===== config.mk =====
export PLATFORM = ihp-sg13g2
export DESIGN_NAME = bram_alu_engine
export DESIGN_NICKNAME = d
export VERILOG_FILES = /design/src/rtl/bram_alu_pkg.sv /design/src/rtl/bram_alu_engine_sp.sv /design/src/rtl/bram_alu_engine.sv
export SDC_FILE = /design/constraint.sdc
export NUM_CORES = 1
export LEC_CHECK = 0
export CORE_ASPECT_RATIO = 0.6
export CORE_UTILIZATION = 54
export CTS_BUF_LIST = sg13g2_buf_4 sg13g2_buf_8
export DETAILED_ROUTE_END_ITERATION = 10
export DONT_BUFFER_PORTS = 1
export GPL_ROUTABILITY_DRIVEN = 0
export PLACE_DENSITY = 0.75
export SLEW_MARGIN = 10
export SYNTH_ARGS = -nofsm -noshare
export SYNTH_HDL_FRONTEND = slang
export SYNTH_HIERARCHICAL = 1
export SYNTH_SLANG_ARGS = --single-unit

===== constraint.sdc =====
create_clock -name clk -period 1.8 [get_ports clk]
set_clock_uncertainty 0.15 [all_clocks]
set_input_delay 0.36 -clock clk [delete_from_list [all_inputs] [get_ports clk]]
set_output_delay 0.36 -clock clk [all_outputs]
set_load 0.02 [all_outputs]

===== src/rtl/bram_alu_pkg.sv =====
// Shared definitions for the BRAM ALU engine: op codes, FSM state encoding
// and a helper that classifies which ops produce a response.
package bram_alu_pkg;

  localparam int unsigned OP_W = 3;

  localparam logic [OP_W-1:0] OP_IDLE     = 3'b000;
  localparam logic [OP_W-1:0] OP_READ     = 3'b001;
  localparam logic [OP_W-1:0] OP_WRITE    = 3'b010;
  localparam logic [OP_W-1:0] OP_READ_ADD = 3'b011;
  localparam logic [OP_W-1:0] OP_READ_SUB = 3'b100;
  localparam logic [OP_W-1:0] OP_ACC      = 3'b101;
  localparam logic [OP_W-1:0] OP_CLEAR    = 3'b110;

  typedef enum logic [1:0] {
    S_IDLE  = 2'd0,
    S_RMW   = 2'd1,
    S_CLEAR = 2'd2
  } state_e;

  // Ops that read the RAM and return a response two cycles after accept.
  function automatic logic op_responds(input logic [OP_W-1:0] op);
    return (op == OP_READ) || (op == OP_READ_ADD) ||
           (op == OP_READ_SUB) || (op == OP_ACC);
  endfunction

endpackage


===== src/rtl/bram_alu_engine_sp.sv =====
// Single-port synchronous RAM with registered read data.
// Ports: clk; we (write enable); addr; wdata; rdata (registered read of addr).
// Contents are not reset. Writes outside RAM_DEPTH must be blocked by the caller.
module bram_sp #(
  parameter int unsigned DATA_WIDTH = 8,
  parameter int unsigned ADDR_WIDTH = 4,
  parameter int unsigned RAM_DEPTH  = 16
) (
  input  logic                  clk,
  input  logic                  we,
  input  logic [ADDR_WIDTH-1:0] addr,
  input  logic [DATA_WIDTH-1:0] wdata,
  output logic [DATA_WIDTH-1:0] rdata
);

  logic [DATA_WIDTH-1:0] mem [RAM_DEPTH];

  // Read-before-write port; the engine never uses the read data of a write cycle.
  always_ff @(posedge clk) begin
    if (we) begin
      mem[addr] <= wdata;
    end
    rdata <= mem[addr];
  end

endmodule


===== src/rtl/bram_alu_engine.sv =====
// BRAM ALU engine: request/response front end over one single-port RAM with
// read, write, read-add, read-sub, accumulate (RMW) and whole-array clear.
// Ports: clk, rstn (async active-low); req_valid/req_ready/op/addr/din request;
// rsp_valid pulse with dout/cout/rsp_err held until the next response.
module bram_alu_engine
  import bram_alu_pkg::*;
#(
  parameter int unsigned DATA_WIDTH = 8,
  parameter int unsigned ADDR_WIDTH = 4,
  parameter int unsigned RAM_DEPTH  = 16
) (
  input  logic                  clk,
  input  logic                  rstn,
  input  logic                  req_valid,
  output logic                  req_ready,
  input  logic [OP_W-1:0]       op,
  input  logic [ADDR_WIDTH-1:0] addr,
  input  logic [DATA_WIDTH-1:0] din,
  output logic                  rsp_valid,
  output logic [DATA_WIDTH-1:0] dout,
  output logic                  cout,
  output logic                  rsp_err
);

  state_e state_q, state_d;

  logic [ADDR_WIDTH-1:0] cnt_q;
  logic                  p1_valid_q;
  logic [OP_W-1:0]       p1_op_q;
  logic                  p1_err_q;
  logic [ADDR_WIDTH-1:0] p1_addr_q;
  logic [DATA_WIDTH-1:0] p1_din_q;
  logic [DATA_WIDTH-1:0] ram_rdata;

  logic                  accept_c;
  logic                  addr_ok_c;
  logic                  clear_last_c;
  logic [DATA_WIDTH:0]   sum_c;
  logic                  ram_we_c;
  logic [ADDR_WIDTH-1:0] ram_addr_c;
  logic [DATA_WIDTH-1:0] ram_wdata_c;

  // Ready is decoded from the state register and forced low while in reset.
  assign req_ready    = rstn && (state_q == S_IDLE);
  assign accept_c     = req_valid && req_ready;
  assign addr_ok_c    = 32'(addr) < RAM_DEPTH;
  assign clear_last_c = (state_q == S_CLEAR) && (cnt_q == ADDR_WIDTH'(RAM_DEPTH - 1));
  assign sum_c        = {1'b0, ram_rdata} + {1'b0, p1_din_q};

  // State register.
  always_ff @(posedge clk or negedge rstn) begin
    if (!rstn) begin
      state_q <= S_IDLE;
    end else begin
      state_q <= state_d;
    end
  end

  // Next-state logic.
  always_comb begin
    state_d = state_q;
    case (state_q)
      S_IDLE: begin
        if (accept_c && (op == OP_ACC)) begin
          state_d = S_RMW;
        end else if (accept_c && (op == OP_CLEAR)) begin
          state_d = S_CLEAR;
        end
      end
      S_RMW:   state_d = S_IDLE;
      S_CLEAR: if (clear_last_c) state_d = S_IDLE;
      default: state_d = S_IDLE;
    endcase
  end

  // RAM port mux: request path, RMW write-back or clear sweep.
  always_comb begin
    ram_we_c    = 1'b0;
    ram_addr_c  = addr;
    ram_wdata_c = din;
    case (state_q)
      S_IDLE: ram_we_c = accept_c && (op == OP_WRITE) && addr_ok_c;
      S_RMW: begin
        ram_we_c    = !p1_err_q;
        ram_addr_c  = p1_addr_q;
        ram_wdata_c = sum_c[DATA_WIDTH-1:0];
      end
      S_CLEAR: begin
        ram_we_c    = 1'b1;
        ram_addr_c  = cnt_q;
        ram_wdata_c = '0;
      end
      default: ram_we_c = 1'b0;
    endcase
  end

  bram_sp #(
    .DATA_WIDTH(DATA_WIDTH),
    .ADDR_WIDTH(ADDR_WIDTH),
    .RAM_DEPTH (RAM_DEPTH)
  ) u_ram (
    .clk  (clk),
    .we   (ram_we_c),
    .addr (ram_addr_c),
    .wdata(ram_wdata_c),
    .rdata(ram_rdata)
  );

  // Clear sweep counter.
  always_ff @(posedge clk or negedge rstn) begin
    if (!rstn) begin
      cnt_q <= '0;
    end else if (accept_c && (op == OP_CLEAR)) begin
      cnt_q <= '0;
    end else if (state_q == S_CLEAR) begin
      cnt_q <= clear_last_c ? '0 : cnt_q + ADDR_WIDTH'(1);
    end
  end

  // First response stage: shadows the request alongside the registered RAM read.
  always_ff @(posedge clk or negedge rstn) begin
    if (!rstn) begin
      p1_valid_q <= 1'b0;
      p1_op_q    <= OP_IDLE;
      p1_err_q   <= 1'b0;
      p1_addr_q  <= '0;
      p1_din_q   <= '0;
    end else begin
      p1_valid_q <= accept_c && op_responds(op);
      if (accept_c) begin
        p1_op_q   <= op;
        p1_err_q  <= !addr_ok_c;
        p1_addr_q <= addr;
        p1_din_q  <= din;
      end
    end
  end

  // Second response stage: ALU result or clear completion.
  always_ff @(posedge clk or negedge rstn) begin
    if (!rstn) begin
      rsp_valid <= 1'b0;
      dout      <= '0;
      cout      <= 1'b0;
      rsp_err   <= 1'b0;
    end else begin
      rsp_valid <= 1'b0;
      if (p1_valid_q) begin
        rsp_valid <= 1'b1;
        rsp_err   <= p1_err_q;
        if (p1_err_q) begin
          dout <= '0;
          cout <= 1'b0;
        end else begin
          case (p1_op_q)
            OP_READ: begin
              dout <= ram_rdata;
              cout <= 1'b0;
            end
            OP_READ_SUB: begin
              dout <= ram_rdata - p1_din_q;
              cout <= ram_rdata < p1_din_q;
            end
            default: {cout, dout} <= sum_c;
          endcase
        end
      end else if (clear_last_c) begin
        rsp_valid <= 1'b1;
        rsp_err   <= 1'b0;
        dout      <= '0;
        cout      <= 1'b0;
      end
    end
  end

endmodule

* After elaboration in Yosys (flattened, before gate mapping)
Memories as Yosys holds them, arrays and structs flattened. A register that Yosys moved wholly into a read port is not among the register bits.
Index checks and enable logic that the tools add are counted.
** Storage, ports and cells
- Register bits :: 33
- RAM bits :: 128
- Bits of input ports :: 18
- Output and inout bits :: 12
- Logic and storage cells :: 64
- Memories kept :: 1
** Operators by class
- Add/subtract/negate cells :: 3
- $lt $le $gt $ge :: 1
- Equality and inequality tests :: 13
- Muxes and demuxes :: 21
- Reduce and logical (&&, ||, !) cells :: 15
** Memory list
- u_ram.mem :: words 16, bits a word 8, read ports 1, clocked after memory_dff 1, write ports 1, line bram_alu_engine_sp.sv:16 : logic [DATA_WIDTH-1:0] mem [RAM_DEPTH];
** Operators with widths (number)
- 8-bit one-hot mux with 2 select lines :: 2
- 8-bit two-way mux :: 2
- 3-bit equality test (second input constant) :: 4
- 4-bit two-way mux :: 3
- 8-bit by 8-bit adder with 9-bit output :: 1
- 8-bit less-than comparator :: 1
- 4-bit one-hot mux with 2 select lines :: 1
- 8-bit subtractor :: 1
- 1-bit logical AND :: 7
- 1-bit two-way mux :: 7
- 3-bit by 1-bit equality test with 1-bit output (second input constant) :: 2
- 3-bit by 2-bit equality test with 1-bit output (second input constant) :: 2
- 2-bit two-way mux :: 3
- 4-bit by 1-bit adder with 4-bit output (second input constant) :: 1
- 4-bit equality test (second input constant) :: 1
- 1-bit one-hot mux with 2 select lines :: 2
- 2-bit one-hot mux with 2 select lines :: 1
- 2-bit nonzero test :: 2
- 1-bit logical OR :: 3
- 3-bit by 1-bit != test with 1-bit output (second input constant) :: 1
- 2-bit by 1-bit equality test with 1-bit output (second input constant) :: 1
- 2-bit equality test (second input constant) :: 1
- 2-bit logical NOT :: 1
- 2-bit != test (second input constant) :: 1
- 2 further kinds :: 2

* Longest topological paths before layout
Gate-level depths: netlist of run 1.
- Depth after elaboration :: 7
- Depth in mapped cells :: 11

* Hierarchy
Netlist of run 1, hierarchy kept.
** Modules (own cells, without submodules)
- bram_sp :: times used 1, cells each 393, area an instance 11297.7 um2, sequential area each 6662.5 um2
- bram_alu_engine :: times used 1, cells each 346, area an instance 4759.0 um2, sequential area each 1567.6 um2

* Worst setup path after synthesis of run 1
Ideal clock, no wire load.
- Kind :: input to register
- From :: input rstn
- To :: memory u_ram.mem[13][0]
- Arrival :: 1879 ps
- Required time :: 1528 ps
- Setup slack :: -351 ps
- Stages :: 10
- Path buffers :: 3
- Cells stage by stage :: inv_1 > nor3_1 > nand2_1 > buf_1 > buf_1 > o21ai_1 > nand3b_1 > nor2_1 > buf_8 > mux2_1
** On the way
- Word-level cells in the longest chain between the ends :: 6
** RTL lines
- from (decl) :: line bram_alu_engine.sv:13 : input logic rstn,
- 1-bit logical AND :: line bram_alu_engine.sv:44 : assign req_ready = rstn && (state_q == S_IDLE);
- via req_ready :: line bram_alu_engine.sv:15 : output logic req_ready,
- 1-bit logical AND :: line bram_alu_engine.sv:45 : assign accept_c = req_valid && req_ready;
- 1-bit logical AND :: line bram_alu_engine.sv:82 : S_IDLE: ram_we_c = accept_c && (op == OP_WRITE) && addr_ok_c;
- 1-bit one-hot mux with 2 select lines :: line bram_alu_engine.sv:81 : case (state_q)
- via ram_we_c :: line bram_alu_engine.sv:39 : logic ram_we_c;
- 1-bit two-way mux :: line bram_alu_engine_sp.sv:20 : if (we) begin
- 1-bit two-way mux (implied by the code) :: line bram_alu_engine_sp.sv:21 : mem[addr] <= wdata;
- to (decl) :: line bram_alu_engine_sp.sv:16
The timed path passes the listed nets, and every way through them passes these cells.

* Worst setup path in the final report of run 1
- From :: register u_ram.rdata[0], read port of u_ram.mem
- To :: memory u_ram.mem[5][4]
** On the way
- Word-level cells in the longest chain between the ends :: 2
** RTL lines
- from (decl) :: line bram_alu_engine_sp.sv:13 : output logic [DATA_WIDTH-1:0] rdata
- 8-bit by 8-bit adder with 9-bit output :: line bram_alu_engine.sv:48 : assign sum_c = {1'b0, ram_rdata} + {1'b0, p1_din_q};
- 8-bit one-hot mux with 2 select lines :: line bram_alu_engine.sv:81
- via ram_wdata_c[4] :: line bram_alu_engine.sv:41 : logic [DATA_WIDTH-1:0] ram_wdata_c;
The timed path passes the listed nets, and every way through them passes these cells.

==> summary.txt, run 1 <==
Die
  • Tap Cells: 0
  • Core area: 28560 µm²
  • Die H: 168.6 µm
  • Initial core utilization: 0.5622
  • Die Width: 257.6 µm
  • IO Pins: 30
  • Die area: 43430 µm²
  • # rows: 34

Route
  • Drt first pass iters: 4
  • Metal4 wire len: 744 µm
  • Detail Route Antenna Nets: 0
  • Initial DRC Count: 350
  • WL final: 30.58 mm
  • WL Metal3: 15.08 mm
  • Metal2 WL: 14.70 mm
  • Wire length per cell: 30.92 µm
  • Vias per cell: 6.315
  • Drt drc: 0
  • Via count: 6246

Worst setup path
  • Setup crit start kind: flip-flop
  • Critical Path AT: 1.80 ns
  • Critical path required time: 1.83 ns
  • Crit. Startpoint: u_ram/rdata[0]
  • Critical path class: flip-flop to flip-flop
  • CP endpoint kind: flip-flop
  • Worst r2r src: u_ram/rdata[0]
  • Worst-path maximum fanout: 8

Timing
  • Endpoints failing setup: 0
  • Max-fanout violation count: 1
  • RSZ-0062 raised after global routing: true
  • Hold Vio Cnt, Final: 0
  • Max-slew violations: 0
  • Max Clk Rate: 567.5 MHz
  • Worst slew pin tran: 0.3430 ns
  • Final hold slack: 0.01077 ns
  • Period minus WS final: 1.762 ns
  • Setup ws final: 0.03796 ns
  • Final Cycle Share: 0.9789
  • Worst rel slew slack: 0.8632

Layout
  • Final instance area: 19050 µm²
  • NumNets Final: 1001
  • Inserted Diodes: 0
  • Share of cells above drive strength 1: 0.1395
  • Layout area overhead: 18.63%

Clock network
  • Clock transition at path regs: 0.03 ns
  • Sink Count: 168
  • CTS root buf: buf_8
  • TritonCTS clock tree: built
  • Number of CTS-inserted buffers: 49
  • H-tree levels: 5
  • Clock Latency Late Sink: 0.30 ns
  • Clk buf depth: 3

Synthesis
  • Register area share after synthesis: 0.5126
  • Mean area per synthesized cell: 21.73 µm²
  • Post-synthesis register bit count: 168
  • Netlist cell types: 36
  • Main synth FF type: dfrbpq_1
  • Synthesis warning total: 4
  • Mapped Cells: 739
  • Cell area after synthesis: 16060 µm²

Placement
  • Placed cell area: 17470 µm²
  • DP HPWL: 22.98 mm
  • Place WS: -0.1163 ns
  • IO buf count: 0

Power
  • Post-layout power: 16.50 mW
  • Pwr/cell area: 866.4 nW/µm²
  • VDD IR-drop max: 11.61 mV
  • Leakage: 741.7 nW

GRT
  • Initial antenna violation count: 0
  • GRT Util Overall: 0.09326
  • First-pass GRT wire length: 47.00 mm
  • Global route total overflow: 0
  • Largest net degree at the start of global routing: 29
  • Vias in the first global route: 6648

Flow run
  • Max Cap Viol: 0

Status
  • Violated checks: max-fanout violations
  • Status: finished with violations

Hold path
  • Class of the worst hold path: input port to asynchronous set/reset pin
==> synthesized netlist by cell type, types with 2 or more instances <==
| cell | number | area share |
|---|---|---|
| nor3_1 | 14 | 0.0079 |
| buf_4 | 14 | 0.013 |
| mux4_1 | 32 | 0.076 |
| a21oi_1 | 22 | 0.012 |
| nand4_1 | 4 | 0.0027 |
| buf_8 | 13 | 0.019 |
| or3_1 | 2 | 0.0016 |
| xnor2_1 | 19 | 0.017 |
| a21o_1 | 5 | 0.0040 |
| inv_1 | 18 | 0.0061 |
| nor4_1 | 6 | 0.0041 |
| nand3b_1 | 3 | 0.0024 |
| and4_1 | 2 | 0.0018 |
| a22oi_1 | 21 | 0.014 |
| nor4_2 | 3 | 0.0041 |
| buf_1 | 33 | 0.015 |
| xor2_1 | 6 | 0.0054 |
| and3_1 | 4 | 0.0032 |
| buf_2 | 2 | 0.0011 |
| nor2_1 | 42 | 0.019 |
| nor2b_1 | 9 | 0.0051 |
| a221oi_1 | 9 | 0.0081 |
| or2_1 | 6 | 0.0034 |
| dfrbpq_1 | 168 | 0.51 |
| and2_1 | 8 | 0.0045 |
| mux2_1 | 148 | 0.17 |
| or4_1 | 3 | 0.0027 |
| nand2b_1 | 21 | 0.012 |
| o21ai_1 | 40 | 0.023 |
| nor3_2 | 3 | 0.0031 |
| nand3_1 | 15 | 0.0085 |
| nand2_1 | 40 | 0.018 |
==> final cells by class <==
class | count | area, µm²
fill | 1265 | 9513
timing repair buffer | 120 | 1473
sequential | 168 | 8237
clock inverter | 8 | 43.55
tie | 137 | 994.3
inverter | 18 | 112.5
multi-input combinational | 489 | 7033
clock buffer | 49 | 1156
==> layer usage <==
metal / up-vias / part of all wire / track usage
Metal5: - / 0.0019 / 0
Metal4: 6 / 0.024 / 0
Metal2: 2893 / 0.48 / 0.2044
Metal1: 3181 / - / -
Metal3: 166 / 0.49 / 0.1709
==> path summary, 6_finish.rpt <==
kind	end	slack, ns	cells after the start
worst min-delay path	state_q[0]	0.01	0
worst max register to register	u_ram/mem[5][4]	0.04	12
worst max-delay path	u_ram/mem[5][4]	0.04	12
max in group asynchronous	p1_addr_q[0]	0.96	1
worst min register to register	u_ram/mem[5][3]	0.17	1
min in group clk	p1_addr_q[1]	0.04	1
==> flip-flops by register name, indices dropped and copies added (netlist names) <==
signal	cells
u_ram/mem	128
dout	8
p1_din_q	8
u_ram/rdata	8
cnt_q	4
p1_addr_q	4
p1_op_q	3
state_q	2
cout	1
p1_valid_q	1
rsp_valid	1
==> stage by stage <==
| stage | utilization | setup TNS [ns] | instances |
|---|---|---|---|
| floorplan | - | -1.943 | 874 |
| global placement | 0.6118 | -0.09506 | 914 |
| detailed placement | 0.6118 | -1.451 | 914 |
| CTS | 0.6577 | 0 | 979 |
| global route | 0.6669 | -2.164 | 989 |
| finish | 0.6669 | 0 | 989 |
==> power breakdown <==
group | switching [mW] | total, mW | internal, mW
Sequential | 0.693 | 7.88 | 7.19
Combinational | 2.55 | 5.48 | 2.93
Clock | 1.13 | 3.14 | 2.00
==> cell usage in the layout (no fill, tap or decap), types with 7 or more instances in the layout <==
master / instances
buf_1: 59
and2_1: 7
a21oi_1: 17
mux4_1: 32
a221oi_1: 9
xnor2_1: 19
nand2b_1: 20
inv_1: 24
tiehi: 136
nand2_1: 37
o21ai_1: 40
nor2_1: 38
a22oi_1: 21
nor2b_1: 8
buf_2: 22
buf_8: 79
mux2_1: 148
nand3_1: 15
nor3_1: 11
dfrbpq_1: 164
==> critical path: stages (launching register included) <==
cell and delay (ns):
dfrbpq_2 0.19, a21oi_2 0.07, o21ai_1 0.10, a221oi_1 0.20, buf_2 0.16, buf_8 0.09, nor2_2 0.03, xnor2_1 0.11
xnor2_1 0.11, o21ai_1 0.10, buf_4 0.15, buf_8 0.09, mux2_1 0.09
==> cell families after synthesis <==
family                    Yosys count  synth area share
and+or+nand+nor                   186            0.1046
buffers and inverters              80           0.05390
muxes                             180            0.2432
xor gates and xnor gates           25           0.02260
other                               2         0.0009040
DFF                               168            0.5126
AOI/OAI and AO/OA                  98           0.06221
==> what timing repair did <==
action | CTS | global route
pin swaps | 2 | 11
setup buffers | 5 | 9
endpoints found under the hold margin | 7 | 2
gates resized for setup | 6 | 35
setup endpoints to repair | 100 | 140
hold buffers | 3 | 1
Power figures use the tool's default switching activity.
==> run 2: changes to the inputs <==
--- a/config.mk
+++ b/config.mk
@@ -8,10 +8,12 @@
 export CORE_ASPECT_RATIO = 0.6
 export CORE_UTILIZATION = 54
 export CTS_BUF_LIST = sg13g2_buf_4 sg13g2_buf_8
+export CTS_CLUSTER_SIZE = 7
 export DETAILED_ROUTE_END_ITERATION = 10
 export DONT_BUFFER_PORTS = 1
 export GPL_ROUTABILITY_DRIVEN = 0
 export PLACE_DENSITY = 0.75
+export SETUP_SLACK_MARGIN = 0.1
 export SLEW_MARGIN = 10
 export SYNTH_ARGS = -nofsm -noshare
 export SYNTH_HDL_FRONTEND = slang
==> run 2 against run 1 <==
- the flow still finishes with violations (max-fanout violations)
- sequential power about the same
- cell count is 1.6% higher
- register-to-register slack better by 0.04 ns
- global-route usage grew 0.16 points
- worst setup slack improved by 0.039 ns
- design area is 1.1% higher
- flip-flop and latch count stayed put
- count of clock-buffer cells in the layout is the same
- clock power up 2%
- sequential share of layout area fell by 0.48 points
- combinational power up 2%
- critical endpoint is now u_ram/mem[4][6]
==> summary.txt, run 2 (synthesis results as in run 1) <==
Status
  • Status: finished with violations
  • Violated checks: max-fanout violations

Layout
  • Share of cells above drive strength 1: 0.1572
  • Non-Filler Instances: 1005
  • Max reg flops: 128
  • NumNets Final: 1017
  • Inserted Diodes: 0
  • Most frequent cells in the layout: 164 x dfrbpq_1, 148 x mux2_1, 136 x tiehi
  • Top reg by flops: u_ram/mem
  • Layout area overhead: 19.97%
  • Commonest non-fill, non-tap cell in the layout: dfrbpq_1

Clock network
  • Number of CTS-inserted buffers: 49
  • TritonCTS clock tree: built
  • Sink Count: 168
  • CTS root buf: buf_8
  • Clock Latency Late Sink: 0.31 ns
  • Clock transition at path regs: 0.03 ns
  • Clk buf depth: 3
  • H-tree levels: 5

Worst setup path
  • Worst-path maximum fanout: 8
  • Setup crit start kind: flip-flop
  • CP endpoint kind: flip-flop
  • Critical Path, Cell by Cell: a21oi_2, o21ai_1, a221oi_1, buf_2, nor4_2, or2_1, xor2_1, o21ai_1, buf_2, buf_8, mux2_1
  • Critical path class: flip-flop to flip-flop
  • Largest delay share family, worst path: compound AO/OA/AOI/OAI gates
  • Worst path slowest cell: dfrbpq_2
  • Worst Path Buf+Inv: 3
  • CP max stage delay: 0.19 ns
  • Critical Path AT: 1.76 ns
  • Critical path required time: 1.84 ns

Flow run
  • Max Cap Viol: 0

Route
  • Drt drc: 0
  • WL final: 30.77 mm
  • Vias per cell: 6.244
  • Initial DRC Count: 370
  • Via count: 6275
  • Detail Route Antenna Nets: 0
  • Wire length per cell: 30.61 µm
  • Drt first pass iters: 4

Die
  • Die area: 43430 µm²
  • Die H: 168.6 µm
  • IO Pins: 30
  • Die Width: 257.6 µm
  • Initial core utilization: 0.5622
  • Core area: 28560 µm²
  • # rows: 34
  • Tap Cells: 0

Power
  • Post-layout power: 16.66 mW
  • NetSw: 4.488 mW
  • VDD IR-drop max: 10.73 mV
  • Share of power burned in registers: 0.473
  • Leakage: 742.7 nW
  • Sw frac: 0.2693
  • Combinational share of power: 0.335
  • Total internal power: 12.17 mW
  • Clk network pwr share: 0.192
  • Pwr/cell area: 864.9 nW/µm²

GRT
  • Largest net degree at the start of global routing: 27
  • Vias in the first global route: 6648
  • GRT Util Overall: 0.09481
  • Global route total overflow: 0
  • Initial antenna violation count: 0
  • First-pass GRT wire length: 47.43 mm

Placement
  • IO buf count: 0
  • Place WS: -0.1008 ns
  • Cell count after placement: 908
  • DP HPWL: 22.48 mm

Timing
  • RSZ-0062 raised after global routing: true
  • Max-slew violations: 0
  • Final hold slack: 0.008425 ns
  • Endpoints failing setup: 0
  • Max Clk Rate: 580.5 MHz
  • Worst rel slew slack: 0.8412
  • Final Cycle Share: 0.9570
  • Worst slew pin tran: 0.3983 ns
  • Period minus WS final: 1.723 ns
  • Max-fanout violation count: 2
  • Hold Vio Cnt, Final: 0
  • Setup ws final: 0.07732 ns

Hold path
  • Class of the worst hold path: input port to asynchronous set/reset pin
run 2: routing by layer:
metal	GRT usage	share of wire	wire, µm	up-vias
Metal2	0.2008	0.47	14350	2924
Metal3	0.1787	0.51	15760	143
Metal1	-	-	-	3208
Metal5	0	0	0	-
Metal4	0.0007987	0.021	655	0
run 2: worst register-to-register path, stage delays in order, from the launching register on:
cell and delay, ns:
dfrbpq_2 0.19, a21oi_2 0.07, o21ai_1 0.11, a221oi_1 0.17
buf_2 0.15, nor4_2 0.05, or2_1 0.14, xor2_1 0.12
o21ai_1 0.13, buf_2 0.14, buf_8 0.10, mux2_1 0.09
run 2: worst paths after layout:
| path | from | to | slack, ns | depth (start not counted) |
|---|---|---|---|---|
| hold reg to reg | u_ram/mem[9][6] | u_ram/mem[9][6] | 0.17 | 1 |
| max in group asynchronous | rstn | p1_din_q[1] | 0.82 | 1 |
| setup / recovery | p1_din_q[0] | u_ram/mem[4][6] | 0.08 | 11 |
| min in group clk | addr[1] | p1_addr_q[1] | 0.03 | 1 |
| setup reg to reg | p1_din_q[0] | u_ram/mem[4][6] | 0.08 | 11 |
| hold / removal | rstn | p1_din_q[3] | 0.008 | 0 |
run 2: power groups by stage:
stage	clock network, mW	registers [mW]	logic (mW)
finish	3.19	7.88	5.59
global route	3.37	8.02	6.03
CTS	3.18	7.88	5.23
detailed placement	0	7.92	5.07
global placement	0	7.85	4.96
floorplan	0	7.65	4.06
run 2: per-stage QoR:
step	area [µm²]	TNS, ns	util
final	19260	0	0.6744
after global routing	19260	-1.350	0.6744
after CTS	18870	0	0.6607
after detailed placement	17430	-1.632	0.6102
after global placement	17430	-0.1533	0.6102
after floorplan	17220	-2.450	-
run 2: timing repair:
action,4_1_cts,5_1_grt
endpoints found under the setup margin,138,139
hold buffers,4,2
gates resized for setup,16,41
setup buffers,14,20
pin swaps,15,21
endpoints found under the hold margin,8,11
run 2: layout make-up:
class / instances / area [µm²]
Clock buffer: 49 / 1156
Clock inverter: 8 / 43.55
Fill cell: 1208 / 9299
Inverter: 18 / 110.7
Multi-Input combinational cell: 489 / 7092
Sequential cell: 168 / 8237
Tie cell: 137 / 994.3
Timing Repair Buffer: 136 / 1629
==> run 3: changes to the inputs <==
--- a/config.mk
+++ b/config.mk
@@ -13,6 +13,7 @@
 export DONT_BUFFER_PORTS = 1
 export GPL_ROUTABILITY_DRIVEN = 0
 export PLACE_DENSITY = 0.75
+export REMOVE_ABC_BUFFERS = 1
 export SETUP_SLACK_MARGIN = 0.1
 export SLEW_MARGIN = 10
 export SYNTH_ARGS = -nofsm -noshare
==> run 3 against run 2 <==
- the flow finishes with violations (max-fanout violations, negative setup slack)
- combinational power rose by 4.8%
- total power rose by 1.9%
- worst setup slack got worse by 0.14 ns
- die area did not move
- via count rose by 3.6%
- register-to-register slack got worse by 0.14 ns
- critical endpoint is now dout[6]
- highest routed layer is now Metal5
==> summary.txt, run 3 (synthesis results as in run 1) <==
Status
  • Status: finished with violations
  • Violated checks: max-fanout violations, negative setup slack

Clock network
  • Clock Latency Late Sink: 0.30 ns
  • TritonCTS clock tree: built
  • Clock transition at path regs: 0.03 ns
  • Clk buf depth: 3
  • CTS root buf: buf_8
  • Number of CTS-inserted buffers: 49
  • Sink Count: 168
  • H-tree levels: 5

Worst setup path
  • R2R cell count: 10
  • Reg-to-Reg End: dout[6]
  • Worst r2r src: u_ram/rdata[0]
  • Critical path required time: 1.82 ns
  • CP endpoint kind: flip-flop
  • Setup crit start kind: flip-flop
  • Crit. Startpoint: u_ram/rdata[0]
  • Critical path class: flip-flop to flip-flop
  • Reg2Reg Setup Slack: -0.06 ns
  • Worst-path maximum fanout: 4
  • Critical Path AT: 1.88 ns

GRT
  • GRT Util Overall: 0.09633
  • Global route total overflow: 0
  • Vias in the first global route: 6730
  • Initial antenna violation count: 0
  • Largest net degree at the start of global routing: 32
  • First-pass GRT wire length: 48.36 mm

Layout
  • Fill count: 1179
  • Register area: 8241 µm²
  • Max reg flops: 128
  • Commonest non-fill, non-tap cell in the layout: dfrbpq_1
  • NumNets Final: 1040
  • Layout area overhead: 22.16%
  • Most frequent cells in the layout: 162 x dfrbpq_1, 148 x mux2_1, 136 x tiehi
  • Inserted Diodes: 0
  • Top reg by flops: u_ram/mem
  • Area taken by multi-input logic gates: 7071 µm²
  • Non-Filler Instances: 1028
  • Share of cells above drive strength 1: 0.1576

Timing
  • Endpoints failing setup: 3
  • Setup ws final: -0.05949 ns
  • Final Cycle Share: 1.033
  • Max Clk Rate: 537.8 MHz
  • Setup TNS: -0.07174 ns
  • Worst slew pin tran: 0.5006 ns
  • Worst rel slew slack: 0.8003
  • Max-slew violations: 0
  • RSZ-0062 raised after global routing: true
  • Final hold slack: 0.01836 ns
  • Hold Vio Cnt, Final: 0
  • Max-fanout violation count: 2
  • Period minus WS final: 1.859 ns

Die
  • Tap Cells: 0
  • IO Pins: 30
  • # rows: 34
  • Die H: 168.6 µm
  • Initial core utilization: 0.5622
  • Core area: 28560 µm²
  • Die Width: 257.6 µm
  • Die area: 43430 µm²

Hold path
  • Class of the worst hold path: input port to asynchronous set/reset pin

Placement
  • Place WS: -0.04621 ns
  • IO buf count: 0
  • DP HPWL: 23.82 mm
  • Cell count after placement: 925

Route
  • Drt first pass iters: 6
  • Wire length per cell: 31.82 µm
  • WL Metal3: 16.77 mm
  • Via count: 6501
  • Detail Route Antenna Nets: 0
  • Metal2 WL: 14.91 mm
  • Vias per cell: 6.324
  • Initial DRC Count: 362
  • Metal4 wire len: 1.012 mm
  • Drt drc: 0
  • WL final: 32.71 mm

Power
  • Pwr/cell area: 865.4 nW/µm²
  • Post-layout power: 16.98 mW
  • VDD IR-drop max: 14.80 mV
  • Leakage: 726.6 nW

Flow run
  • Max Cap Viol: 0
==> run 3: worst max-delay path, cell delays in order (launching register included) <==
cell and delay, ns:
dfrbpq_2 0.22, buf_8 0.09, nand2b_2 0.10, buf_1 0.08, o21ai_1 0.07, a221oi_1 0.30, a221oi_1 0.20, xnor2_1 0.13
a221oi_1 0.18, buf_2 0.13, nand3_1 0.09
==> run 3: per-layer routing <==
| layer | part of all wire | up-vias | GRT usage |
|---|---|---|---|
| Metal1 | - | 3264 | - |
| Metal3 | 0.51 | 201 | 0.1838 |
| Metal2 | 0.46 | 3030 | 0.2001 |
| Metal4 | 0.031 | 6 | 0.001897 |
| Metal5 | 0.00040 | - | 0 |
==> run 3: worst max-delay path by stage <==
stage          depth (start not counted)          endpoint  slack (ns)
6_report                              10           dout[6]       -0.06
5_1_grt                               15           dout[5]        -0.1
4_1_cts                                9           dout[6]        0.05
3_5_place_dp                          11   u_ram/mem[7][7]       -0.05
3_3_place_gp                          11  u_ram/mem[13][7]      -0.009
2_1_floorplan                          6  u_ram/mem[11][1]       -2.15
==> run 3: power by group <==
group,total [mW],switching (mW),internal (mW)
clock,3.14,1.14,2.00
combinational,5.86,2.69,3.17
sequential,7.97,0.780,7.19
==> run 3: area by class of cell <==
class | count | share of cell area
clock inverters | 8 | 0.002220
flip-flops and latches | 168 | 0.4201
repair buffers | 159 | 0.1023
clock buffers | 49 | 0.05892
multi-input cells | 489 | 0.3605
inverters | 18 | 0.005272
tie cells | 137 | 0.05069
==> run 3: per-stage QoR <==
step | area [µm²] | util
floorplan | 16270 | -
finish | 19620 | 0.6868
global placement | 17600 | 0.6163
CTS | 19080 | 0.6681
detailed placement | 17600 | 0.6163
global route | 19620 | 0.6868
==> run 3: what timing repair did <==
| item | CTS | global route |
|---|---|---|
| pin swaps | 10 | 15 |
| hold buffers | 2 | 4 |
| endpoints found under the hold margin | 4 | 5 |
| setup buffers | 17 | 23 |
| endpoints found under the setup margin | 112 | 140 |
| gates resized for setup | 19 | 52 |
